--- src/rtl/e15_prog_loader.sv ---
// Nibble-stream program loader for the E15 core; words land in memory on the accept of the third nibble.
// Backpressure: in_ready is high only in LOAD; fetch_instr is a combinational read of the program memory.
module e15_prog_loader #(
  parameter int AW = 4,
  parameter int IW = 12,
  parameter int NW = 4
) (
  input  logic          clk,
  input  logic          rst,
  input  logic          start,
  input  logic          in_valid,
  input  logic [NW-1:0] in_nibble,
  input  logic          in_last,
  output logic          in_ready,
  input  logic [AW-1:0] fetch_addr,
  output logic [IW-1:0] fetch_instr,
  output logic          cpu_run,
  output logic          load_err,
  output logic [AW:0]   words_loaded
);

  localparam int DEPTH = 2 ** AW;
  localparam int NPW   = IW / NW;
  localparam int CW    = $clog2(NPW);

  typedef enum logic [1:0] {IDLE, LOAD, RUN, ERR} state_t;

  state_t          state, stateNext;
  logic [AW-1:0]   wPtr;
  logic [CW-1:0]   nibCnt;
  logic [IW-NW-1:0] hold;
  logic [AW:0]     wordsLoaded;
  logic [IW-1:0]   mem [DEPTH];

  logic accept, doHold, doWrite;

  assign accept = in_valid && (state == LOAD);

  always_comb begin
    stateNext = state;
    doHold    = 1'b0;
    doWrite   = 1'b0;
    if (start) begin
      stateNext = LOAD;
    end else if (accept) begin
      if (nibCnt == CW'(NPW - 1)) begin
        doWrite = 1'b1;
        if (in_last) stateNext = RUN;
      end else if (nibCnt == '0 && wordsLoaded == (AW+1)'(DEPTH)) begin
        // Memory is full: a further word start is an overflow, nothing is written.
        stateNext = ERR;
      end else if (in_last) begin
        stateNext = ERR;
      end else begin
        doHold = 1'b1;
      end
    end
  end

  always_ff @(posedge clk or posedge rst) begin
    if (rst) begin
      state       <= IDLE;
      wPtr        <= '0;
      nibCnt      <= '0;
      hold        <= '0;
      wordsLoaded <= '0;
      for (int i = 0; i < DEPTH; i++) mem[i] <= '0;
    end else begin
      state <= stateNext;
      if (start) begin
        wPtr        <= '0;
        nibCnt      <= '0;
        wordsLoaded <= '0;
      end else if (doHold) begin
        hold   <= {hold[IW-2*NW-1:0], in_nibble};
        nibCnt <= nibCnt + 1'b1;
      end else if (doWrite) begin
        mem[wPtr] <= {hold, in_nibble};
        wPtr      <= wPtr + 1'b1;
        nibCnt    <= '0;
        if (wordsLoaded != (AW+1)'(DEPTH)) wordsLoaded <= wordsLoaded + 1'b1;
      end
    end
  end

  assign in_ready     = (state == LOAD);
  assign cpu_run      = (state == RUN);
  assign load_err     = (state == ERR);
  assign words_loaded = wordsLoaded;
  assign fetch_instr  = mem[fetch_addr];

endmodule

--- config.mk ---
export PLATFORM = ihp-sg13g2
export DESIGN_NAME = e15_prog_loader
export DESIGN_NICKNAME = d
export VERILOG_FILES = /design/src/rtl/e15_prog_loader.sv
export SDC_FILE = /design/constraint.sdc
export NUM_CORES = 1
export LEC_CHECK = 0
export ABC_AREA = 1
export BUFFER_PORTS_ARGS = -buffer_cell sg13g2_buf_4
export CAP_MARGIN = 20
export CORE_ASPECT_RATIO = 0.6
export CORE_UTILIZATION = 25
export CTS_CLUSTER_SIZE = 6
export DETAILED_ROUTE_END_ITERATION = 10
export SYNTH_ARGS = -nofsm -noshare
export SYNTH_HDL_FRONTEND = slang
export SYNTH_SLANG_ARGS = --single-unit
--- constraint.sdc ---
create_clock -name clk -period 4.7 [get_ports clk]
set_input_delay 0.94 -clock clk [delete_from_list [all_inputs] [get_ports clk]]
set_output_delay 0.94 -clock clk [all_outputs]
set_load 0.005 [all_outputs]
# After elaboration in Yosys (flattened, before gate mapping)
# Cells that the tools add are included.
# op_classes
n_addsub	3
mux	30
n_bitwise	4
reduce_logical	14
n_lt_le_gt_ge	3
eq_ne	8
# op_table
op	n
$bwmux W192	1
$bmux W12 S4	1
$demux W12 S4	1
$mux W12	3
$mux W5	4
$mux W2	9
$mux W4	3
$ge A5 B5 Y1 const B	2
$not A4 Y5	2
$reduce_and A3 Y1	3
$mux W1	8
$eq A2 B2 Y1 const B	3
$reduce_bool A2 Y1	3
$reduce_bool A3 Y1	2
$add A5 B1 Y5 const B	1
$eq A5 B5 Y1 const B	1
$lt A5 B1 Y1 const B	1
$ne A5 B5 Y1 const B	1
$add A4 B1 Y4 const B	1
$reduce_and A2 Y1	2
$logic_and A1 B1 Y1	3
$ne A3 B3 Y1 const B	1
$add A2 B1 Y2 const B	1
$eq A2 B1 Y1 const B	1
other kinds (3)	4
# word_totals
register_bits	213
input_bits	13
word_cells	83
out_inout_bits	20

# Logic depth before layout (Yosys ltp)
# Gate-level depths: netlist of the first run.
# logic_depth
depth_word	8
mapped_depth	12
depth_no_buf	9

# Worst setup path after synthesis of the first run
# Ideal clock, no wire load.
# synth_path
path_type	input to output
from	input port fetch_addr[2]
to	output port fetch_instr[3]
required_ps	3760
path_stages	7
arrival_ps	1578
slack_ps	2182
n_path_buf	3
cell_sequence	buf_2 > buf_2 > buf_1 > o21ai_1 > nand3b_1 > nand3_1 > nand2_1
# synth_via
elab_chain_len	4
# synth_lines
item	line	rtl
start, declared	15	input logic [AW-1:0] fetch_addr,
$not A4 Y5 (not written as such)	90	assign fetch_instr = mem[fetch_addr];
$bmux W12 S4	90	
$mux W12 (not written as such) (2 in a row)	90	
end, declared	16	output logic [IW-1:0] fetch_instr,
# Every way passes these cells. The select of a mux whose other input is x is not followed.

# Worst setup path in the final report of the first run
# layout_path
from	input port fetch_addr[2]
to	output port fetch_instr[7]
# Same word-level chain as after synthesis.

==> results of run 1 <==
-- registers in the layout, indices dropped and copies added (netlist names) --
name          count
wPtr              4
nibCnt            2
state             2
mem             192
hold              8
words_loaded      5
-- cell families after synthesis --
kind of cell	after synthesis	share of synthesized area [%]
XOR/XNOR	1	0.0685
multiplexers	7	0.600
AND/OR/NAND/NOR	917	36.7
AO/OA/AOI/OAI	95	4.08
buffers and inverters	213	9.25
flip-flops	213	49.3
-- worst max-delay path by stage --
stage / start / to / slack (ns) / cells past startpoint
floorplan: rst / hold[0]$_DFFE_PP0P_ / 1.72 / 1
detailed placement: fetch_addr[2] / fetch_instr[7] / 1.28 / 12
global placement: fetch_addr[2] / fetch_instr[8] / 1.33 / 14
global route: fetch_addr[2] / fetch_instr[7] / 1.10 / 12
CTS: fetch_addr[2] / fetch_instr[7] / 1.28 / 12
finish: fetch_addr[2] / fetch_instr[7] / 1.26 / 12
-- worst max-delay path: cells and delay by family --
kind | cells | cell delay, ns
simple gates | 5 | 0.50
buf+inv | 7 | 1.05
-- cells in the mapped netlist, types with 7 or more instances --
cell type    n
nand3b_1    30
dfrbpq_1   213
buf_1       51
o21ai_1     53
nand2_1    504
nor3_1       9
nand3_1    111
buf_2       47
a21oi_1     41
buf_8       15
mux2_1       7
nand2b_1    30
inv_1       71
buf_4       20
nand2_2     84
nand4_1     97
nor2_1      44
-- power groups by stage --
stage / combinational, uW / clock, uW / sequential [uW]
floorplan: 185 / 0 / 2540
global placement: 299 / 0 / 2550
detailed placement: 304 / 0 / 2550
CTS: 306 / 2190 / 2530
global route: 339 / 2270 / 2540
finish: 310 / 2190 / 2530
-- metal layers --
layer | vias up | routed length, um
Metal2 | 4522 | 20200
Metal5 | - | 166
Metal1 | 5093 | -
Metal4 | 14 | 820
Metal3 | 172 | 27600
-- cell type report --
type / instances / area, um2 / area share, %
multi-input combinational: 1020 / 8780 / 36.9
inverter: 79 / 475 / 2.00
timing repair buffer: 221 / 1840 / 7.73
sequential: 213 / 10400 / 43.9
clock buffer: 50 / 2250 / 9.45
-- stage by stage --
step | utilization [%] | hold slack (ns)
after floorplan | - | 0.263
after global placement | 25.7 | 0.275
after detailed placement | 25.7 | 0.277
after CTS | 28.4 | 0.284
after global routing | 28.4 | 0.295
final | 28.4 | 0.284
==> implementation parameters, run 1 <==
Parameter                              Value

Power
  Sw Share ... 18.2%
  Power share of the sequential group ... 50.3%
  PnR Total Power ... 5030 uW
  Cell internal pwr ... 4110 uW
  Maximum VDD drop ... 9.25 mV
  Cell area power density ... 212 mW/mm2
  Power share of the combinational group ... 6.2%
  Reported net switching power ... 915 uW
  Clock share of power ... 43.5%
  Leak pwr ... 3.87 uW

Timing
  Number of max-fanout violations in the final report ... 0
  Min Tclk post-route ... 3.44 ns
  Crit path setup slack, layout ... 1.26 ns
  Final TNS setup ... 0 ns
  Slew of the pin with the lowest slew margin ... 0.625 ns
  Relative slew margins ... 75.1%
  Final period utilization ... 73.1%
  Max Fclk ... 291 MHz
  Count of final setup violators ... 0
  Pins Over Slew Limit ... 0
  Hold Violations, Final ... 0
  Setup repair after global routing missed its margin ... no
  Layout Skew ... 0.00651 ns

Place
  Cell area reported after detailed placement ... 0.0215 mm2
  Pre-CTS setup slack ... 1.28 ns
  Number of port buffers ... 32
  Global placer's final weighted congestion ... 0.472
  Placed cell count ... 1533
  Detail Placement HPWL ... 38400 um

Cells and area
  Cell area after layout ... 0.0238 mm2
  Fin nets ... 1593
  Leading cell types in the layout, fill and taps excluded ... nand2_1 (504), dfrbpq_1 (213), buf_1 (188)
  Final standard cell count with taps included and fillers excluded ... 1583
  Fraction of final layout cells with drive strength greater than 1 ... 11.5%
  Most common cell after layout, fill and taps aside ... nand2_1
  Post-synthesis to final-layout area growth ... 12.3%
  Ant diodes ... 0
  Fill cell count ... 5629

Critical path
  Arrival @ worst endpoint ... 2.50 ns
  Category of the most critical setup path ... in -> out
  Most frequent cell on the critical path ... buf_1
  Startpoint type of the worst setup path ... input port
  Cell with the largest stage delay on the worst path ... buf_1
  Delay of the slowest cell on the worst path ... 0.19 ns
  Capture point of the worst reg-to-reg path ... mem[58]$_DFFE_PP0P_
  Required @ worst endpoint ... 3.76 ns
  Beginning of the worst register-to-register path ... nibCnt[0]$_DFFE_PP0P_
  Worst-case register-to-register setup slack ... 2.63 ns
  Chain of cells forming the critical path ... buf_4 > buf_1 > buf_1 > buf_1 > buf_1 > buf_1 > nand2b_1 > nand3b_1 > nand3_1 > nand3_1 > nand2_1 > buf_4
  Critical path endpoint category ... output pin
  Number of cells on the worst reg-to-reg path ... 12
  Critical-path maximum fanout ... 8

GRT
  First-pass GRT wire length ... 73900 um
  Global-route congestion overflow total ... 0
  Number of antenna violations at the first check in global routing ... 0
  Total global-route track usage ... 5.87%
  Global-route track usage on Metal3 ... 12.2%
  Pin count of the biggest net entering global routing ... 9
  Metal2 global-route usage ... 11.0%
  Fraction of Metal4 tracks used by global routing ... 0.0314%
  Via count of the first global-routing pass ... 10.5k
  Highest-utilization routing layer at the global route stage ... Metal3

Job
  Max-Cap Viols ... 0

Drt
  Final WL ... 48800 um
  Residual DRC count ... 0
  Post-route ant nets ... 0
  First-pass detailed-route iteration total ... 5
  Routed WL per cell ... 30.8 um
  Routed vias ... 9801
  Via density ... 6.19
  Iteration-0 DRC count of the detailed router ... 541

Floorplanning
  Total die area ... 0.107 mm2
  Floorplan row count ... 59
  Starting density of the core ... 25.3%
  Area of the core ... 0.0837 mm2
  Die width ... 411 um
  Number of well-tap cells placed ... 0
  IO Count ... 33
  Vertical die dimension ... 260 um

Logic synthesis
  Top cell type's share of synthesized area ... 49.3%
  Per-instance average area after synthesis ... 14.6 um2
  Yosys synthesis warning count ... 1
  Share of synthesized area occupied by flip-flops and latches ... 49.3%
  Count of state elements after synthesis ... 213
  Count of distinct cell types in the synthesized netlist ... 26
  Main flop type after synthesis ... dfrbpq_1
  Cell area after technology mapping ... 0.0212 mm2
  Synth Net Count ... 1459
  Largest area contributor in the netlist ... dfrbpq_1
  Instance count of the mapped netlist ... 1446
  Leading cell types by total area after synthesis ... dfrbpq_1 (49%), nand2_1 (17%), nand4_1 (5.0%), nand3_1 (4.8%), nand2_2 (4.3%)

Run status
  Run status ... finished clean

CTS
  Max clock buf depth ... 3
  Number of clock sinks seen by CTS ... 213
  Number of buffers added to fix hold violations after cts ... 0
  Number of gates resized after cts ... 0
  CTS buffer count ... 45
  CTS tree ... done
  Level count of the clock H-tree ... 3
  Clock latency of the later-clocked register in the worst-skew pair ... 0.27 ns
  CTS clk-pin slew, worst paths ... 0.02 ns
  Clock root cell ... buf_16
  # Post-CTS Setup Buffers ... 0

Hold path
  Worst Hold Path Cells ... 2
  Hold crit path type ... reg -> reg
  Hold-critical path endpoint ... mem[169]$_DFFE_PP0P_
  Hold Crit Start ... mem[169]$_DFFE_PP0P_
Power figures use the tool's default switching activity.
==> inputs of run 2 (changes only) <==
==> constraint.sdc (replaced) <==
create_clock -name clk -period 2.8 [get_ports clk]
set_input_delay 0.56 -clock clk [delete_from_list [all_inputs] [get_ports clk]]
set_output_delay 0.56 -clock clk [all_outputs]
set_load 0.005 [all_outputs]
==> implementation parameters, run 2 (synthesis results as in run 1) <==
Parameter                              Value

Run status
  Run status ... finished clean

Critical path
  Count of buffer and inverter cells on the critical path ... 6
  Kind of cell adding the most delay to the critical path ... buffers and inverters
  Required @ worst endpoint ... 2.24 ns
  Startpoint type of the worst setup path ... input port
  Category of the most critical setup path ... in -> out
  Most frequent cell on the critical path ... buf_1
  Cell with the largest stage delay on the worst path ... buf_1
  Chain of cells forming the critical path ... buf_4 > buf_1 > buf_1 > buf_1 > buf_1 > nand3_1 > nand3_1 > nand3_1 > nand2_1 > buf_4
  Critical path endpoint category ... output pin
  Critical-path maximum fanout ... 8
  Arrival @ worst endpoint ... 1.87 ns
  Delay of the slowest cell on the worst path ... 0.20 ns

CTS
  Clock root cell ... buf_16
  CTS buffer count ... 45
  Number of gates resized after cts ... 0
  Number of buffers added to fix hold violations after cts ... 0
  CTS tree ... done
  # Post-CTS Setup Buffers ... 0
  Number of clock sinks seen by CTS ... 213
  Max clock buf depth ... 3
  Clock latency of the later-clocked register in the worst-skew pair ... 0.27 ns
  Level count of the clock H-tree ... 3
  CTS clk-pin slew, worst paths ... 0.02 ns

Cells and area
  Ant diodes ... 0
  Fraction of final layout cells with drive strength greater than 1 ... 12.0%
  Most common cell after layout, fill and taps aside ... nand2_1
  Leading cell types in the layout, fill and taps excluded ... nand2_1 (504), dfrbpq_1 (213), buf_1 (197)
  Post-synthesis to final-layout area growth ... 13.3%
  Register containing the most flip-flops in the final layout ... mem
  Final standard cell count with taps included and fillers excluded ... 1603
  Cell area after layout ... 0.0240 mm2
  Fin nets ... 1613
  Fraction of the core area covered by cells at the end of the flow ... 28.7%
  Flip-flop count of the largest register after layout ... 192

Job
  Max-Cap Viols ... 0

Power
  Cell internal pwr ... 6910 uW
  Power share of the sequential group ... 50.1%
  Clock share of power ... 43.6%
  Sw Share ... 18.4%
  Maximum VDD drop ... 10.7 mV
  Power share of the combinational group ... 6.3%
  Cell area power density ... 353 mW/mm2
  Leak pwr ... 3.87 uW
  Reported net switching power ... 1560 uW

GRT
  Global-route congestion overflow total ... 0
  Global-route track usage on Metal3 ... 12.1%
  Total global-route track usage ... 5.94%
  First-pass GRT wire length ... 74800 um
  Fraction of Metal4 tracks used by global routing ... 0.00393%
  Via count of the first global-routing pass ... 10.6k
  Highest-utilization routing layer at the global route stage ... Metal3
  Metal2 global-route usage ... 11.4%
  Number of antenna violations at the first check in global routing ... 0
  Pin count of the biggest net entering global routing ... 9

Timing
  Final period utilization ... 86.8%
  Hold Violations, Final ... 0
  Max Fclk ... 412 MHz
  Layout Skew ... 0.00823 ns
  Slew of the pin with the lowest slew margin ... 0.610 ns
  Min Tclk post-route ... 2.43 ns
  Final TNS setup ... 0 ns
  Setup repair after global routing missed its margin ... no
  Relative slew margins ... 75.7%
  Pins Over Slew Limit ... 0
  Count of final setup violators ... 0
  Number of max-fanout violations in the final report ... 0

Drt
  Metal2 Wirelength ... 20600 um
  Metal4 wire length ... 928 um
  Post-route ant nets ... 0
  Routed WL per cell ... 30.6 um
  Length of routed Metal3 wiring ... 27200 um
  First-pass detailed-route iteration total ... 4
  Via density ... 6.24
  Final WL ... 49100 um
  Residual DRC count ... 0
  Iteration-0 DRC count of the detailed router ... 431
  Routed vias ... 10.0k

Floorplanning
  Area of the core ... 0.0837 mm2
  Floorplan row count ... 59
  IO Count ... 33
  Vertical die dimension ... 260 um
  Total die area ... 0.107 mm2
  Starting density of the core ... 25.3%
  Number of well-tap cells placed ... 0
  Die width ... 411 um

Place
  Number of port buffers ... 32
  Global placer's final weighted congestion ... 0.471
  Cell area reported after detailed placement ... 0.0217 mm2
  Placed cell count ... 1553
  Detail Placement HPWL ... 38100 um

Hold path
  Hold crit path type ... reg -> reg
-- run 2: worst paths after layout --
check	startpoint	to	slack (ns)	depth (start not counted)
max	fetch_addr[0]	fetch_instr[1]	0.37	10
min	mem[164]$_DFFE_PP0P_	mem[164]$_DFFE_PP0P_	0.29	2
max reg2reg	nibCnt[0]$_DFFE_PP0P_	mem[73]$_DFFE_PP0P_	0.93	10
min reg2reg	mem[164]$_DFFE_PP0P_	mem[164]$_DFFE_PP0P_	0.29	2
max in group asynchronous	rst	mem[89]$_DFFE_PP0P_	1.43	6
min in group asynchronous	rst	mem[187]$_DFFE_PP0P_	0.78	3
-- run 2: metrics by stage --
step | setup WS [ns] | total power [uW] | hold slack (ns)
floorplan | 0.202 | 4570 | 0.263
global placement | 0.413 | 4790 | 0.275
detailed placement | 0.382 | 4800 | 0.280
CTS | 0.374 | 8470 | 0.287
global route | 0.247 | 8670 | 0.296
finish | 0.371 | 8480 | 0.286
-- run 2: power by group through the flow --
stage               clock [uW]  sequential (uW)  combinational [uW]
detailed placement           0             4280                 521
global placement             0             4270                 514
global route              3840             4250                 580
finish                    3700             4250                 533
floorplan                    0             4260                 310
CTS                       3700             4250                 524
-- run 2: worst reg2reg max path: stages (launching register included) --
cell	delay [ns]
dfrbpq_1	0.21
inv_4	0.04
nand2_2	0.06
nor2_2	0.08
nand2_2	0.14
nor2_2	0.19
buf_1	0.28
nand3_1	0.41
buf_1	0.25
nand2_2	0.06
nand2_2	0.05
-- run 2: layout make-up --
cell class / count / area, um2
clock buffers: 50 / 2250
fillers: 5587 / 59700
inverters: 79 / 475
multi-input cells: 1020 / 8780
flip-flops and latches: 213 / 10400
repair buffers: 241 / 2050
-- run 2: per-layer routing --
layer	part of all wire [%]	vias up
Metal2	42	4636
Metal1	-	5135
Metal5	0.63	-
Metal4	1.9	19
Metal3	55	216
==> inputs of run 3 (changes only) <==
--- a/config.mk
+++ b/config.mk
@@ -9,7 +9,7 @@
 export BUFFER_PORTS_ARGS = -buffer_cell sg13g2_buf_4
 export CAP_MARGIN = 20
 export CORE_ASPECT_RATIO = 0.6
-export CORE_UTILIZATION = 25
+export CORE_UTILIZATION = 39
 export CTS_CLUSTER_SIZE = 6
 export DETAILED_ROUTE_END_ITERATION = 10
 export SYNTH_ARGS = -nofsm -noshare
==> implementation parameters, run 3 (synthesis results as in run 1) <==
Parameter                              Value

Timing
  Hold Violations, Final ... 0
  Setup repair after global routing missed its margin ... no
  Crit path setup slack, layout ... 0.355 ns
  Final TNS setup ... 0 ns
  Count of final setup violators ... 0
  Layout Skew ... 0.00528 ns
  Relative slew margins ... 76.3%
  Min Tclk post-route ... 2.45 ns
  Number of max-fanout violations in the final report ... 0
  Max Fclk ... 409 MHz
  Final period utilization ... 87.3%
  Slew of the pin with the lowest slew margin ... 0.594 ns
  Pins Over Slew Limit ... 0

Critical path
  Cell with the largest stage delay on the worst path ... buf_1
  Arrival @ worst endpoint ... 1.89 ns
  Chain of cells forming the critical path ... buf_4 > buf_1 > buf_1 > buf_1 > buf_1 > nand2_1 > o21ai_1 > a21oi_1 > nand2_1 > nand3_1 > nand2_1 > buf_4
  Required @ worst endpoint ... 2.24 ns
  Count of buffer and inverter cells on the critical path ... 6
  Category of the most critical setup path ... in -> out
  Most frequent cell on the critical path ... buf_1
  Startpoint type of the worst setup path ... input port
  Critical path endpoint category ... output pin
  Delay of the slowest cell on the worst path ... 0.20 ns
  Critical-path maximum fanout ... 8
  Kind of cell adding the most delay to the critical path ... buffers and inverters

CTS
  Number of clock sinks seen by CTS ... 213
  Clock root cell ... buf_16
  Level count of the clock H-tree ... 3
  Number of buffers added to fix hold violations after cts ... 0
  CTS tree ... done
  # Post-CTS Setup Buffers ... 0
  Max clock buf depth ... 3
  Clock latency of the later-clocked register in the worst-skew pair ... 0.27 ns
  CTS clk-pin slew, worst paths ... 0.02 ns
  Number of gates resized after cts ... 0
  CTS buffer count ... 45

Power
  Clock share of power ... 43.5%
  Reported net switching power ... 1500 uW
  Power share of the sequential group ... 50.4%
  Leak pwr ... 1.98 uW
  Power share of the combinational group ... 6.2%
  Cell area power density ... 351 mW/mm2
  Cell internal pwr ... 6910 uW
  Sw Share ... 17.9%
  Maximum VDD drop ... 11.0 mV

Floorplanning
  IO Count ... 33
  Number of well-tap cells placed ... 0
  Vertical die dimension ... 216 um
  Area of the core ... 0.0534 mm2
  Starting density of the core ... 39.7%
  Die width ... 336 um
  Floorplan row count ... 47
  Total die area ... 0.0724 mm2

Place
  Pre-CTS setup slack ... 0.383 ns
  Detail Placement HPWL ... 36400 um
  Global placer's final weighted congestion ... 0.499
  Cell area reported after detailed placement ... 0.0217 mm2
  Number of port buffers ... 32

Cells and area
  Post-synthesis to final-layout area growth ... 13.1%
  Fin nets ... 1609
  Fill cell count ... 3172
  Register containing the most flip-flops in the final layout ... mem
  Flip-flop count of the largest register after layout ... 192
  Leading cell types in the layout, fill and taps excluded ... nand2_1 (504), dfrbpq_1 (213), buf_1 (191)
  Cell area after layout ... 0.0239 mm2
  Most common cell after layout, fill and taps aside ... nand2_1
  Ant diodes ... 0
  Fraction of final layout cells with drive strength greater than 1 ... 12.2%

Hold path
  Hold crit path type ... reg -> reg

GRT
  First-pass GRT wire length ... 73500 um
  Number of antenna violations at the first check in global routing ... 0
  Total global-route track usage ... 8.78%
  Global-route congestion overflow total ... 0
  Pin count of the biggest net entering global routing ... 9
  Via count of the first global-routing pass ... 10.7k

Drt
  Routed WL per cell ... 29.8 um
  Final WL ... 47600 um
  Post-route ant nets ... 0
  Residual DRC count ... 0
  Metal2 Wirelength ... 20300 um
  Routed vias ... 10.1k
  Iteration-0 DRC count of the detailed router ... 422
  Via density ... 6.29
  Metal4 wire length ... 1370 um
  Length of routed Metal3 wiring ... 25900 um
  First-pass detailed-route iteration total ... 4

Run status
  Run status ... finished clean

Job
  Max-Cap Viols ... 0
==> run 3: worst paths after layout <==
path,startpoint,to,slack [ns],cells past startpoint
max,fetch_addr[2],fetch_instr[9],0.35,12
min,mem[121]$_DFFE_PP0P_,mem[121]$_DFFE_PP0P_,0.28,2
max reg2reg,nibCnt[0]$_DFFE_PP0P_,mem[140]$_DFFE_PP0P_,1.00,11
min reg2reg,mem[121]$_DFFE_PP0P_,mem[121]$_DFFE_PP0P_,0.28,2
max in group asynchronous,rst,mem[40]$_DFFE_PP0P_,1.43,6
min in group asynchronous,rst,mem[102]$_DFFE_PP0P_,0.57,2
==> run 3: per-layer routing <==
layer	vias up	track usage, %	part of all wire [%]
Metal2	4733	17.9	43
Metal1	5120	-	-
Metal4	2	0	2.9
Metal5	-	0	0.067
Metal3	206	17.2	54
==> run 3: through the flow <==
| stage | utilization, % | total power, uW | hold slack [ns] | instances |
|---|---|---|---|---|
| after global routing | 44.9 | 8600 | 0.294 | 1599 |
| after floorplan | - | 4570 | 0.263 | 1446 |
| after global placement | 40.6 | 4770 | 0.276 | 1549 |
| after detailed placement | 40.6 | 4780 | 0.277 | 1549 |
| final | 44.9 | 8410 | 0.282 | 1599 |
| after CTS | 44.9 | 8420 | 0.284 | 1599 |
==> run 3: layout make-up <==
| type | count | area, um2 | share of cell area, % |
|---|---|---|---|
| sequential | 213 | 10400 | 43.6 |
| multi-input combinational | 1020 | 8780 | 36.7 |
| clock buffer | 50 | 2250 | 9.38 |
| timing repair buffer | 237 | 2010 | 8.38 |
| inverter | 79 | 475 | 1.99 |
==> run 3: power groups by stage <==
stage / Sequential (uW) / Combinational (uW) / Clock [uW]
after floorplan: 4260 / 310 / 0
after global placement: 4270 / 507 / 0
after detailed placement: 4270 / 511 / 0
after CTS: 4240 / 514 / 3670
after global routing: 4240 / 569 / 3790
final: 4240 / 519 / 3660
==> run 3: worst reg2reg max path, stage delays in order (launching register included) <==
cell and delay, ns:
dfrbpq_1 0.21, inv_4 0.04, nand2_2 0.05, nor2_2 0.07
nand2_2 0.14, nor2_2 0.27, buf_1 0.21, nand3_1 0.23
buf_1 0.16, buf_1 0.17, nand2_1 0.07, nand2_1 0.05
